`config.mk`:
```
export PLATFORM = ihp-sg13g2
export DESIGN_NAME = priority_encoder_sanjeev_flat
export DESIGN_NICKNAME = d
export VERILOG_FILES = /design/src/rtl/priority_encoder_sanjeev_if.sv /design/src/rtl/priority_encoder_sanjeev.sv /design/src/flat_wrapper.sv
export SDC_FILE = /design/constraint.sdc
export NUM_CORES = 1
export LEC_CHECK = 0
export BUFFER_PORTS_ARGS = -buffer_cell sg13g2_buf_2
export CORE_AREA = 20 20 83 86
export CTS_CLUSTER_DIAMETER = 50
export CTS_CLUSTER_SIZE = 5
export DETAILED_ROUTE_END_ITERATION = 6
export DIE_AREA = 0 0 103 106
export PLACE_DENSITY = 0.56
export SLEW_MARGIN = 15
export SYNTH_ARGS = -nofsm -noshare
export SYNTH_HDL_FRONTEND = slang
export SYNTH_SLANG_ARGS = --single-unit
```
`constraint.sdc`:
```
create_clock -name clk -period 1 [get_ports clk]
set_clock_uncertainty 0.05 [all_clocks]
set_input_delay 0.2 -clock clk [delete_from_list [all_inputs] [get_ports clk]]
set_output_delay 0.2 -clock clk [all_outputs]
set_load 0.005 [all_outputs]
```
`src/rtl/priority_encoder_sanjeev_if.sv`:
```
// Code handshake between priority_encoder_sanjeev (master) and its consumer (slave).
// A code transfers on every rising clk edge where valid=1 and ready=1; while valid=1 and ready=0, y holds still; ready is ignored when valid=0.
interface priority_encoder_sanjeev_if #(
    parameter int CODE_W = 2
);
    logic [CODE_W-1:0] y;
    logic              valid;
    logic              ready;

    modport master (
        output y,
        output valid,
        input  ready
    );

    modport slave (
        input  y,
        input  valid,
        output ready
    );
endinterface

```
`src/rtl/priority_encoder_sanjeev.sv`:
```
// Sequential N_IN-to-CODE_W priority encoder with sticky pending bits and a valid/ready code output.
// Optional macro PRIENC_ROUND_ROBIN_EN selects rotating priority instead of fixed highest-index priority.
module priority_encoder_sanjeev #(
    parameter int N_IN   = 4,
    parameter int CODE_W = 2
) (
    input  logic                      clk,
    input  logic                      rst,
    input  logic                      e,
    input  logic [N_IN-1:0]           d,
    output logic [N_IN-1:0]           pend,
    output logic                      ovf,
    output logic                      state_dbg,
    priority_encoder_sanjeev_if.master bus
);

    typedef enum logic {
        IDLE = 1'b0,
        HOLD = 1'b1
    } state_t;

    state_t            state;
    logic [N_IN-1:0]   d_q;
    logic [N_IN-1:0]   rise;
    logic [N_IN-1:0]   clr;
    logic [CODE_W-1:0] y_q;
    logic [CODE_W-1:0] win;
    logic              valid_q;
    logic              accept;

    assign accept = valid_q & bus.ready;

    always_comb begin
        rise = '0;
        if (e) begin
            rise = d & ~d_q;
        end
    end

    // The served bit is dropped only when the consumer takes the code.
    always_comb begin
        clr = '0;
        if (accept) begin
            clr[y_q] = 1'b1;
        end
    end

`ifdef PRIENC_ROUND_ROBIN_EN
    logic [CODE_W-1:0] last_q;

    // Search ascends from last+1 with wrap; walking k downwards lets the nearest hit win.
    always_comb begin
        int idx;
        idx = 0;
        win = '0;
        for (int k = N_IN - 1; k >= 0; k--) begin
            idx = (int'(last_q) + 1 + k) % N_IN;
            if (pend[idx]) begin
                win = idx[CODE_W-1:0];
            end
        end
    end
`else
    always_comb begin
        win = '0;
        for (int i = 0; i < N_IN; i++) begin
            if (pend[i]) begin
                win = i[CODE_W-1:0];
            end
        end
    end
`endif

    always_ff @(posedge clk) begin
        if (rst) begin
            state   <= IDLE;
            y_q     <= '0;
            valid_q <= 1'b0;
            pend    <= '0;
            ovf     <= 1'b0;
            d_q     <= '0;
`ifdef PRIENC_ROUND_ROBIN_EN
            last_q  <= '0;
`endif
        end else begin
            d_q  <= d;
            // A rise on a bit cleared this same cycle re-arms it and is not an overflow.
            pend <= (pend & ~clr) | rise;
            if (|(rise & pend & ~clr)) begin
                ovf <= 1'b1;
            end
            case (state)
                IDLE: begin
                    if (|pend) begin
                        y_q     <= win;
                        valid_q <= 1'b1;
                        state   <= HOLD;
                    end
                end
                HOLD: begin
                    if (bus.ready) begin
                        valid_q <= 1'b0;
                        state   <= IDLE;
`ifdef PRIENC_ROUND_ROBIN_EN
                        last_q  <= y_q;
`endif
                    end
                end
                default: begin
                    valid_q <= 1'b0;
                    state   <= IDLE;
                end
            endcase
        end
    end

    assign bus.y     = y_q;
    assign bus.valid = valid_q;
    assign state_dbg = logic'(state);

endmodule
```
`src/flat_wrapper.sv`:
```
// flat-port wrapper written by rule: the top's interface ports become plain ports
module priority_encoder_sanjeev_flat 
#(
    parameter int N_IN   = 4,
    parameter int CODE_W = 2
)
  (clk, rst, e, d, pend, ovf, state_dbg, bus_y, bus_valid, bus_ready);
  priority_encoder_sanjeev_if #(.CODE_W(CODE_W)) bus_i ();
  input  logic clk;
  input  logic rst;
  input  logic e;
  input  logic [N_IN-1:0] d;
  output logic [N_IN-1:0] pend;
  output logic ovf;
  output logic state_dbg;
  output wire logic [$bits(bus_i.y)-1:0] bus_y;
  output wire logic [$bits(bus_i.valid)-1:0] bus_valid;
  input wire logic [$bits(bus_i.ready)-1:0] bus_ready;
  assign bus_y = bus_i.y;
  assign bus_valid = bus_i.valid;
  assign bus_i.ready = bus_ready;
  priority_encoder_sanjeev #(.N_IN(N_IN), .CODE_W(CODE_W)) u_core (.clk(clk), .rst(rst), .e(e), .d(d), .pend(pend), .ovf(ovf), .state_dbg(state_dbg), .bus(bus_i));
endmodule
```
# Yosys cells after proc, flatten, opt, wreduce, memory -nomap -nowiden
# Cells that the tools add are included.
[word_totals]
register_bits = 13
[classes]
n_lt_le_gt_ge = 2
n_bitwise = 9
n_reduce_logical = 5
muxes = 13
n_eq_ne = 2
[ops]
columns = ["operator", "count"]
rows = [
  ["$and A4 B4 Y4", 4],
  ["$mux W4", 2],
  ["$not A4 Y4", 2],
  ["$reduce_or A4 Y1", 2],
  ["$mux W1", 6],
  ["$mux W2", 2],
  ["$or A4 B4 Y4", 1],
  ["$pmux W1 S2", 2],
  ["$reduce_and A2 Y1", 2],
  ["$lt A2 B3 Y1 const B", 1],
  ["$demux W1 S2", 1],
  ["$ge A2 B1 Y1 const B", 1],
  ["$ne A2 B1 Y1 const B", 1],
  ["$ne A2 B2 Y1 const B", 1],
  ["$and A1 B1 Y1", 1],
  ["$logic_and A1 B1 Y1", 1],
  ["$not A1 Y1", 1],
]

# Longest topological paths before layout
# Gate-level depths: netlist of the first run.
[logic_depth]
word_depth = 8
mapped_depth = 4
ltp_nobuf = 4

# Worst setup path before layout of the first run
# OpenSTA, ideal clock, no wires.
[synth_timing]
path_type = "flip-flop to flip-flop"
startpoint = "register u_core.y_q[0] (netlist: u_core.bus.y[0])"
endpoint = "register u_core.ovf"
period_less_slack_ns = 0.826
path_stages_with_launch = 5
arrival_ns = 0.649
slack_ns = 0.174
path_buffers = 0
path_cell_list = "dfrbpq_1 nand4_1 and2_1 a221oi_1 a21oi_1"
[synth_between]
elab_chain_cells = 8
[synth_lines]
columns = ["item", "line", "rtl"]
rows = [
  ["from (decl)", "priority_encoder_sanjeev.sv:26", "logic [CODE_W-1:0] y_q;"],
  ["from (signal assigned)", "priority_encoder_sanjeev.sv:95", "y_q <= win;"],
  ["$lt A2 B3 Y1 (not written as such) / $ge A2 B1 Y1 (equally long branches)", "priority_encoder_sanjeev.sv:44", "clr[y_q] = 1'b1;"],
  ["$logic_and A1 B1 Y1 (not written as such)", "priority_encoder_sanjeev.sv:44", ""],
  ["$mux W1 (not written as such)", "priority_encoder_sanjeev.sv:44", ""],
  ["$demux W1 S2 (*)", "priority_encoder_sanjeev.sv:44", ""],
  ["$mux W4 (*)", "priority_encoder_sanjeev.sv:43", "if (accept) begin"],
  ["$not A4 Y4 (*)", "priority_encoder_sanjeev.sv:89", "if (|(rise & pend & ~clr)) begin"],
  ["$and A4 B4 Y4 (*)", "priority_encoder_sanjeev.sv:89", ""],
  ["$reduce_or A4 Y1 (*)", "priority_encoder_sanjeev.sv:89", ""],
  ["to (signal assigned)", "priority_encoder_sanjeev.sv:80", "ovf <= 1'b0;"],
  ["to (signal assigned)", "priority_encoder_sanjeev.sv:90", "ovf <= 1'b1;"],
  ["to (decl)", "priority_encoder_sanjeev.sv:12", "output logic ovf,"],
]
# Every way passes the cells marked *; elsewhere a longest branch is shown, timed or not.
# A chain may end at the register's enable or synchronous reset.

# Worst setup path in the final report of the first run
[layout_timing]
startpoint = "register u_core.y_q[1] (netlist: u_core.bus.y[1])"
endpoint = "register u_core.ovf"
# The elaborated chain is that of the path after synthesis.

==> results of run 1 <==
[cells by family after synthesis]
kind of cell / after synthesis
simple gates: 28
other cells: 1
buf+inv: 3
compound gates: 18
flops: 13
[critical path, delay by kind of cell, from the launching register on]
family	cells	cell delay, ns
DFF	1	0.27
and+or+nand+nor	2	0.26
AOI/OAI and AO/OA	2	0.21
[routing by layer]
layer | global-route usage [%] | vias to the layer above | wire [um]
Metal4 | 0 | 0 | 12
Metal3 | 4.67 | 6 | 962
Metal2 | 7.63 | 231 | 1130
Metal5 | 0 | - | 0
Metal1 | - | 287 | -
[registers in the layout, summed over array words and instances, names as in the netlist]
signal / cells
u_core.bus.valid: 1
u_core.bus.y: 2
u_core.d_q: 4
u_core.ovf: 1
u_core.pend: 4
u_core.state_dbg: 1
[cell usage after synthesis]
master     n  area share (%)
and3_1     1             1.1
and2_1     1            0.82
nand3b_1   5             5.7
buf_1      1            0.65
nor2_1     5             3.3
nor4_2     1             2.0
inv_1      2            0.98
nand2b_1   1            0.82
nand4_1    1            0.98
and2_2     1            0.98
nor2b_1    8             6.5
nand2_1    4             2.6
a22oi_1    2             2.0
a221oi_1   1             1.3
a21oi_1    9             7.4
o21ai_1    6             4.9
tiehi      1            0.65
dfrbpq_1  13              57
[worst min-delay path by stage]
stage / startpoint / to / slack [ns] / cells past startpoint
5_1_grt: rst / u_core.pend[2] / 0.1 / 2
2_1_floorplan: rst / u_core.bus.y[1] / 0.20 / 1
3_5_place_dp: u_core.d_q[2] / u_core.pend[2] / 0.27 / 2
3_3_place_gp: u_core.d_q[2] / u_core.pend[2] / 0.27 / 2
4_1_cts: rst / u_core.pend[2] / 0.10 / 2
6_report: rst / u_core.pend[2] / 0.11 / 2
[final cells by class]
| class | count | area, um2 | area share (%) |
|---|---|---|---|
| Clock buffer | 3 | 27.2 | 1.95 |
| Clock inverter | 1 | 5.44 | 0.390 |
| Inverter | 2 | 10.9 | 0.779 |
| Multi-Input combinational cell | 46 | 448 | 32.1 |
| Sequential cell | 13 | 637 | 45.6 |
| Tie cell | 13 | 94.3 | 6.75 |
| Timing Repair Buffer | 20 | 174 | 12.5 |
[stage by stage]
stage                     utilization (%)  hold WS (ns)  power (mW)
after global placement               36.2         0.270       0.894
after CTS                            37.0         0.102        1.06
after global routing                 37.0        0.0983        1.10
after floorplan                         -         0.203       0.838
final                                37.0         0.107        1.05
after detailed placement             36.2         0.273       0.897
[power breakdown]
part | internal (mW) | switching, mW | total, mW
registers | 0.742 | 0.0255 | 0.767
clock network | 0.0635 | 0.107 | 0.171
logic | 0.0566 | 0.0555 | 0.112
==> results.yml, run 1 <==
setup_path:
  worst-path-max-fanout: 7
  criticalPathCategory: "reg -> reg"
  critPathLaunchType: "flip-flop"
  crit_chain: "nand4_1 > and2_1 > a221oi_1 > a21oi_1"
  crit_slowest_cell: "dfrbpq_1"
  crit_start: "u_core.bus.y[1]"
  critPathArrivalTime_ns: 0.91
  max_stage_delay_ns: 0.27
  rrSetupSlack_ns: 0.1
  crit_end: "u_core.ovf"
  cp-end-kind: "flip-flop"
  r2r-end: "u_core.ovf"
  reg2reg_depth: 4
  worstPathRequired_ns: 1.01
  timing.rr.start: "u_core.bus.y[1]"
pwr:
  power_density_nw_per_um2: 752
  power_leakage_nw: 150
  irDropWorstVdd_v: 0.00414
sta:
  drv_fanout: 0
  finalSetupViolCount: 0
  setup_ws_ns: 0.0957
  fin_crit_ns: 0.904
  maxClockFrequency_mhz: 1110
  hold_viol: 0
  worstMarginPinSlew_ns: 0.205
  setup_tns_ns: 0
  slew-limit-headroom_pct: 91.8
  fin_crit_sh_pct: 90.4
  final_max_slew_viol_count: 0
  rsz0062_at_grt: "false"
detailed_routing:
  drc: 0
  ant_nets: 0
  dr.pass1.iters: 3
  wl_per_cell_um: 21.4
  wirelength_mm: 2.10
  viasPerCell: 5.35
  vias: 524
  drt-initial-drc-count: 26
die:
  start_util_pct: 29.4
  core_um2: 3770
  chipHeight_um: 106
  n_tap_cell: 0
  pin_count: 17
  fp.dieW_um: 103
  num_rows: 16
  dieArea_um2: 10900
status:
  status: "finished clean"
logic_synthesis:
  synth_mux_area_share_pct: 0
  syn_area_per_cell_um2: 17.6
  synth-xor-area-share_pct: 0
  ys_seq_area_share_pct: 57.4
  yosys.area_share.simple_pct: 24.8
  synth_comb_area_leader: "simple AND/OR/NAND/NOR gates"
  netlist_instances: 63
  synth_cell_type_count: 18
  synth_compound_area_share_pct: 15.5
  synth_area_um2: 1110
  ys_seq_elements: 13
  yosysWarningCount: 1
global_routing:
  grt_antenna_before_repair: 0
  overflow: 0
  grt_max_degree: 8
  track_usage_pct: 2.97
  grt_pass1_vias: 543
  grt_pass1_wl_mm: 3.41
finish:
  final_common_cell: "buf_2"
  area_delta_synth_final_pct: 25.8
  final_layout_size_suffix_gt1_share_pct: 21.4
  n_fill_cell: 256
  n_antenna_cell: 0
  final_nets: 107
  design_area_um2: 1400
  final_cell_mix: "19 x buf_2, 13 x dfrbpq_1, 13 x tiehi"
  final_cells: 98
clock_tree:
  clk_path_buf_depth: 2
  postCtsSetupRepairBufs: 0
  cts_tree: "done"
  cts_hold_buf: 0
  path_clk_slew_ns: 0.08
  cts_resized: 0
  insertion_delay_ns: 0.17
  cts.sinks: 13
  cts_buffers: 3
  clock-root-buffer: "buf_2"
  h-tree-depth: 1
min_path:
  hp-class: "in -> reg"
placed_design:
  detailed_place.area_um2: 1360
  place_inst: 94
  dp_hpwl_mm: 1.71
  pre_cts_slack_ns: 0.0803
  portBuffers: 16
  gp_congestion: 0.483
flow_run:
  drv_cap: 0
Power figures use the tool's default switching activity.
==> run 2, diff against run 1 <==
--- a/config.mk
+++ b/config.mk
@@ -6,12 +6,15 @@
 export NUM_CORES = 1
 export LEC_CHECK = 0
 export BUFFER_PORTS_ARGS = -buffer_cell sg13g2_buf_2
+export CAP_MARGIN = 20
+export CELL_PAD_IN_SITES_DETAIL_PLACEMENT = 0
+export CELL_PAD_IN_SITES_GLOBAL_PLACEMENT = 1
 export CORE_AREA = 20 20 83 86
 export CTS_CLUSTER_DIAMETER = 50
 export CTS_CLUSTER_SIZE = 5
 export DETAILED_ROUTE_END_ITERATION = 6
 export DIE_AREA = 0 0 103 106
-export PLACE_DENSITY = 0.56
+export PLACE_DENSITY = 0.66
 export SLEW_MARGIN = 15
 export SYNTH_ARGS = -nofsm -noshare
 export SYNTH_HDL_FRONTEND = slang
==> results.yml, run 2 (same netlist as run 1, synthesis figures left out) <==
global_routing:
  track_usage_pct: 2.92
  grt_max_degree: 9
  grt_antenna_before_repair: 0
  grt_pass1_wl_mm: 3.48
  overflow: 0
  grt_pass1_vias: 568
clock_tree:
  cts_tree: "done"
  cts_buffers: 3
  cts_resized: 0
  path_clk_slew_ns: 0.08
  h-tree-depth: 1
  insertion_delay_ns: 0.17
  cts_hold_buf: 0
  clk_path_buf_depth: 2
  cts.sinks: 13
  clock-root-buffer: "buf_2"
  postCtsSetupRepairBufs: 0
setup_path:
  max_stage_delay_ns: 0.27
  crit_start: "u_core.bus.y[0]"
  worst-path-max-fanout: 7
  timing.rr.start: "u_core.bus.y[0]"
  critPathLaunchType: "flip-flop"
  crit_slowest_cell: "dfrbpq_1"
  worstPathRequired_ns: 1.01
  crit_chain: "nand4_1 > and2_1 > a221oi_1 > a21oi_1"
  criticalPathCategory: "reg -> reg"
  critPathArrivalTime_ns: 0.92
  cp-end-kind: "flip-flop"
placed_design:
  place_inst: 92
  pre_cts_slack_ns: 0.0651
  portBuffers: 16
  detailed_place.area_um2: 1350
  gp_congestion: 0.478
  dp_hpwl_mm: 1.64
status:
  status: "finished clean"
detailed_routing:
  wl_metal3_um: 960
  ant_nets: 0
  wirelength_mm: 2.03
  wl_per_cell_um: 21.1
  route.metal4.wl_um: 7
  dr.pass1.iters: 4
  vias: 510
  drt-initial-drc-count: 20
  drc: 0
  viasPerCell: 5.31
  metal2Wirelength_mm: 1.06
sta:
  drv_fanout: 0
  setup_ws_ns: 0.0888
  slew-limit-headroom_pct: 91.5
  setup_tns_ns: 0
  maxClockFrequency_mhz: 1100
  fin_crit_ns: 0.911
  fin_crit_sh_pct: 91.1
  finalSetupViolCount: 0
  rsz0062_at_grt: "false"
  final_max_slew_viol_count: 0
  worstMarginPinSlew_ns: 0.213
  hold_viol: 0
finish:
  finalCoreUtilization_pct: 36.6
  final_cells: 96
  n_antenna_cell: 0
  design_area_um2: 1380
  final_nets: 105
  final_layout_size_suffix_gt1_share_pct: 21.9
  final_cell_mix: "19 x buf_2, 13 x dfrbpq_1, 13 x tiehi"
  area_delta_synth_final_pct: 24.5
  final_common_cell: "buf_2"
pwr:
  power_leakage_nw: 153
  power_density_nw_per_um2: 757
  irDropWorstVdd_v: 0.00479
die:
  n_tap_cell: 0
  pin_count: 17
  start_util_pct: 29.4
  fp.dieW_um: 103
  core_um2: 3770
  num_rows: 16
  dieArea_um2: 10900
  chipHeight_um: 106
min_path:
  hp-start: "d[1]"
  hp-class: "in -> reg"
flow_run:
  drv_cap: 0
==> run 2: worst paths after layout <==
check,endpoint,slack (ns),depth (start not counted)
setup / recovery,u_core.ovf,0.09,4
hold / removal,u_core.d_q[1],0.13,2
setup reg to reg,u_core.ovf,0.09,4
hold reg to reg,u_core.pend[2],0.30,2
==> run 2: final cells by class <==
| type | count | area [um2] |
|---|---|---|
| inverters | 2 | 10.9 |
| clock inverters | 1 | 5.44 |
| clock buffers | 3 | 27.2 |
| repair buffers | 18 | 160 |
| multi-input cells | 46 | 448 |
| flip-flops and latches | 13 | 637 |
| fillers | 250 | 2390 |
| tie cells | 13 | 94.3 |
==> run 2: worst max-delay path: cells and delay by family, from the launching register on <==
kind / cells / cell delay [ns]
AOI/OAI and AO/OA: 2 / 0.21
DFF: 1 / 0.27
and+or+nand+nor: 2 / 0.27
==> run 2: per-stage QoR <==
| step | hold slack (ns) | power [mW] |
|---|---|---|
| 2_1_floorplan | 0.203 | 0.838 |
| 3_3_place_gp | 0.275 | 0.894 |
| 3_5_place_dp | 0.280 | 0.894 |
| 4_1_cts | 0.119 | 1.06 |
| 5_1_grt | 0.117 | 1.09 |
| 6_report | 0.129 | 1.05 |
==> run 2: report_power, final <==
| part | internal [mW] | total (mW) | switching [mW] |
|---|---|---|---|
| logic | 0.0552 | 0.110 | 0.0545 |
| clock network | 0.0634 | 0.168 | 0.105 |
| registers | 0.742 | 0.769 | 0.0263 |
==> run 2: per-layer routing <==
metal / share of wire [%] / global-route usage, %
Metal5: 0 / 0
Metal4: 0.34 / 0
Metal3: 47 / 4.81
Metal2: 52 / 7.22
==> run 3, diff against run 2 <==
--- a/config.mk
+++ b/config.mk
@@ -14,7 +14,7 @@
 export CTS_CLUSTER_SIZE = 5
 export DETAILED_ROUTE_END_ITERATION = 6
 export DIE_AREA = 0 0 103 106
-export PLACE_DENSITY = 0.66
+export PLACE_DENSITY = 0.68
 export SLEW_MARGIN = 15
 export SYNTH_ARGS = -nofsm -noshare
 export SYNTH_HDL_FRONTEND = slang
==> constraint.sdc (replaced) <==
create_clock -name clk -period 0.81 [get_ports clk]
set_clock_uncertainty 0.05 [all_clocks]
set_input_delay 0.162 -clock clk [delete_from_list [all_inputs] [get_ports clk]]
set_output_delay 0.162 -clock clk [all_outputs]
set_load 0.005 [all_outputs]
==> results.yml, run 3 (same netlist as run 1, synthesis figures left out) <==
detailed_routing:
  vias: 560
  dr.pass1.iters: 2
  wl_per_cell_um: 19.6
  drt-initial-drc-count: 41
  drc: 0
  ant_nets: 0
  wirelength_mm: 2.17
  viasPerCell: 5.05
finish:
  final_cell_mix: "25 x buf_2, 13 x tiehi, 11 x buf_1"
  multiInputGateArea_um2: 448
  n_fill_cell: 260
  n_antenna_cell: 0
  final-seq-area_um2: 642
  final_nets: 120
  finalCoreUtilization_pct: 40.0
  area_delta_synth_final_pct: 35.8
  final_common_cell: "buf_2"
  final_layout_size_suffix_gt1_share_pct: 27.0
sta:
  final_max_slew_viol_count: 0
  hold_viol: 0
  slew-limit-headroom_pct: 92.1
  worstMarginPinSlew_ns: 0.198
  setup_tns_ns: -0.0425
  fin_crit_sh_pct: 105
  setup_ws_ns: -0.0425
  maxClockFrequency_mhz: 1170
  drv_fanout: 0
  rsz0062_at_grt: "true"
  fin_crit_ns: 0.852
  finalSetupViolCount: 2
die:
  chipHeight_um: 106
  start_util_pct: 29.4
  pin_count: 17
  dieArea_um2: 10900
  fp.dieW_um: 103
  n_tap_cell: 0
  num_rows: 16
  core_um2: 3770
clock_tree:
  insertion_delay_ns: 0.17
  path_clk_slew_ns: 0.08
  cts_tree: "done"
  clock-root-buffer: "buf_2"
  clk_path_buf_depth: 2
  cts.sinks: 13
  h-tree-depth: 1
  cts_buffers: 3
global_routing:
  track_usage_pct: 3.27
  grt_antenna_before_repair: 0
  overflow: 0
  grt_max_degree: 8
  grt_pass1_wl_mm: 3.91
  grt_pass1_vias: 670
setup_path:
  worstPathRequired_ns: 0.81
  critPathArrivalTime_ns: 0.86
  cp-end-kind: "flip-flop"
  critPathLaunchType: "flip-flop"
  criticalPathCategory: "reg -> reg"
  rrSetupSlack_ns: -0.04
  worst-path-max-fanout: 4
placed_design:
  portBuffers: 16
  gp_congestion: 0.491
  pre_cts_slack_ns: -0.0565
  dp_hpwl_mm: 1.81
flow_run:
  drv_cap: 0
status:
  violations: "negative setup slack"
  status: "finished, violations left"
pwr:
  power_density_nw_per_um2: 878
  power_leakage_nw: 144
  irDropWorstVdd_v: 0.00423
min_path:
  hp-class: "in -> reg"
==> run 3: routing by layer <==
| layer | vias up | track usage [%] | wire length, um |
|---|---|---|---|
| Metal5 | - | 0 | 0 |
| Metal2 | 242 | 7.68 | 1110 |
| Metal3 | 2 | 5.66 | 1050 |
| Metal1 | 316 | - | - |
| Metal4 | 0 | 0 | 5 |
==> run 3: repair_timing <==
item / 4_1_cts / 5_1_grt
gates resized for setup: 5 / 3
gates cloned: 0 / 0
setup endpoints to repair: 5 / 14
hold buffers: 0 / 0
pin swaps: 3 / 6
setup buffers: 0 / 1
==> run 3: power by group <==
part	switching [mW]	total (mW)	internal, mW
Sequential	0.0245	0.945	0.920
Combinational	0.0828	0.171	0.0886
Clock	0.129	0.208	0.0783
==> run 3: layout make-up <==
class / instances / share of cell area [%]
sequential: 13 / 42.6
multi-input combinational: 46 / 29.7
timing repair buffer: 33 / 18.5
tie: 13 / 6.26
clock buffer: 3 / 1.81
inverter: 2 / 0.722
clock inverter: 1 / 0.361
==> run 3: final timing paths <==
kind                                       from               to  cells past startpoint
worst min register to register    u_core.d_q[3]   u_core.pend[3]                      2
worst max-delay path            u_core.bus.y[1]       u_core.ovf                      5
worst max register to register  u_core.bus.y[1]       u_core.ovf                      5
worst min-delay path                        rst  u_core.bus.y[0]                      2
==> run 3: stage by stage <==
stage / hold slack (ns) / total power, mW / instance area [um2] / cells
floorplan: 0.165 / 1.04 / 1200 / 75
global placement: 0.273 / 1.12 / 1460 / 107
detailed placement: 0.276 / 1.13 / 1460 / 107
CTS: 0.0837 / 1.33 / 1500 / 111
global route: 0.0822 / 1.39 / 1510 / 111
finish: 0.0907 / 1.32 / 1510 / 111
==> run 3: critical path: stages (launching register included) <==
cell      delay (ns)
dfrbpq_2        0.22
buf_2           0.08
nor2b_1         0.10
a21oi_1         0.08
o21ai_1         0.12
a21oi_1         0.08
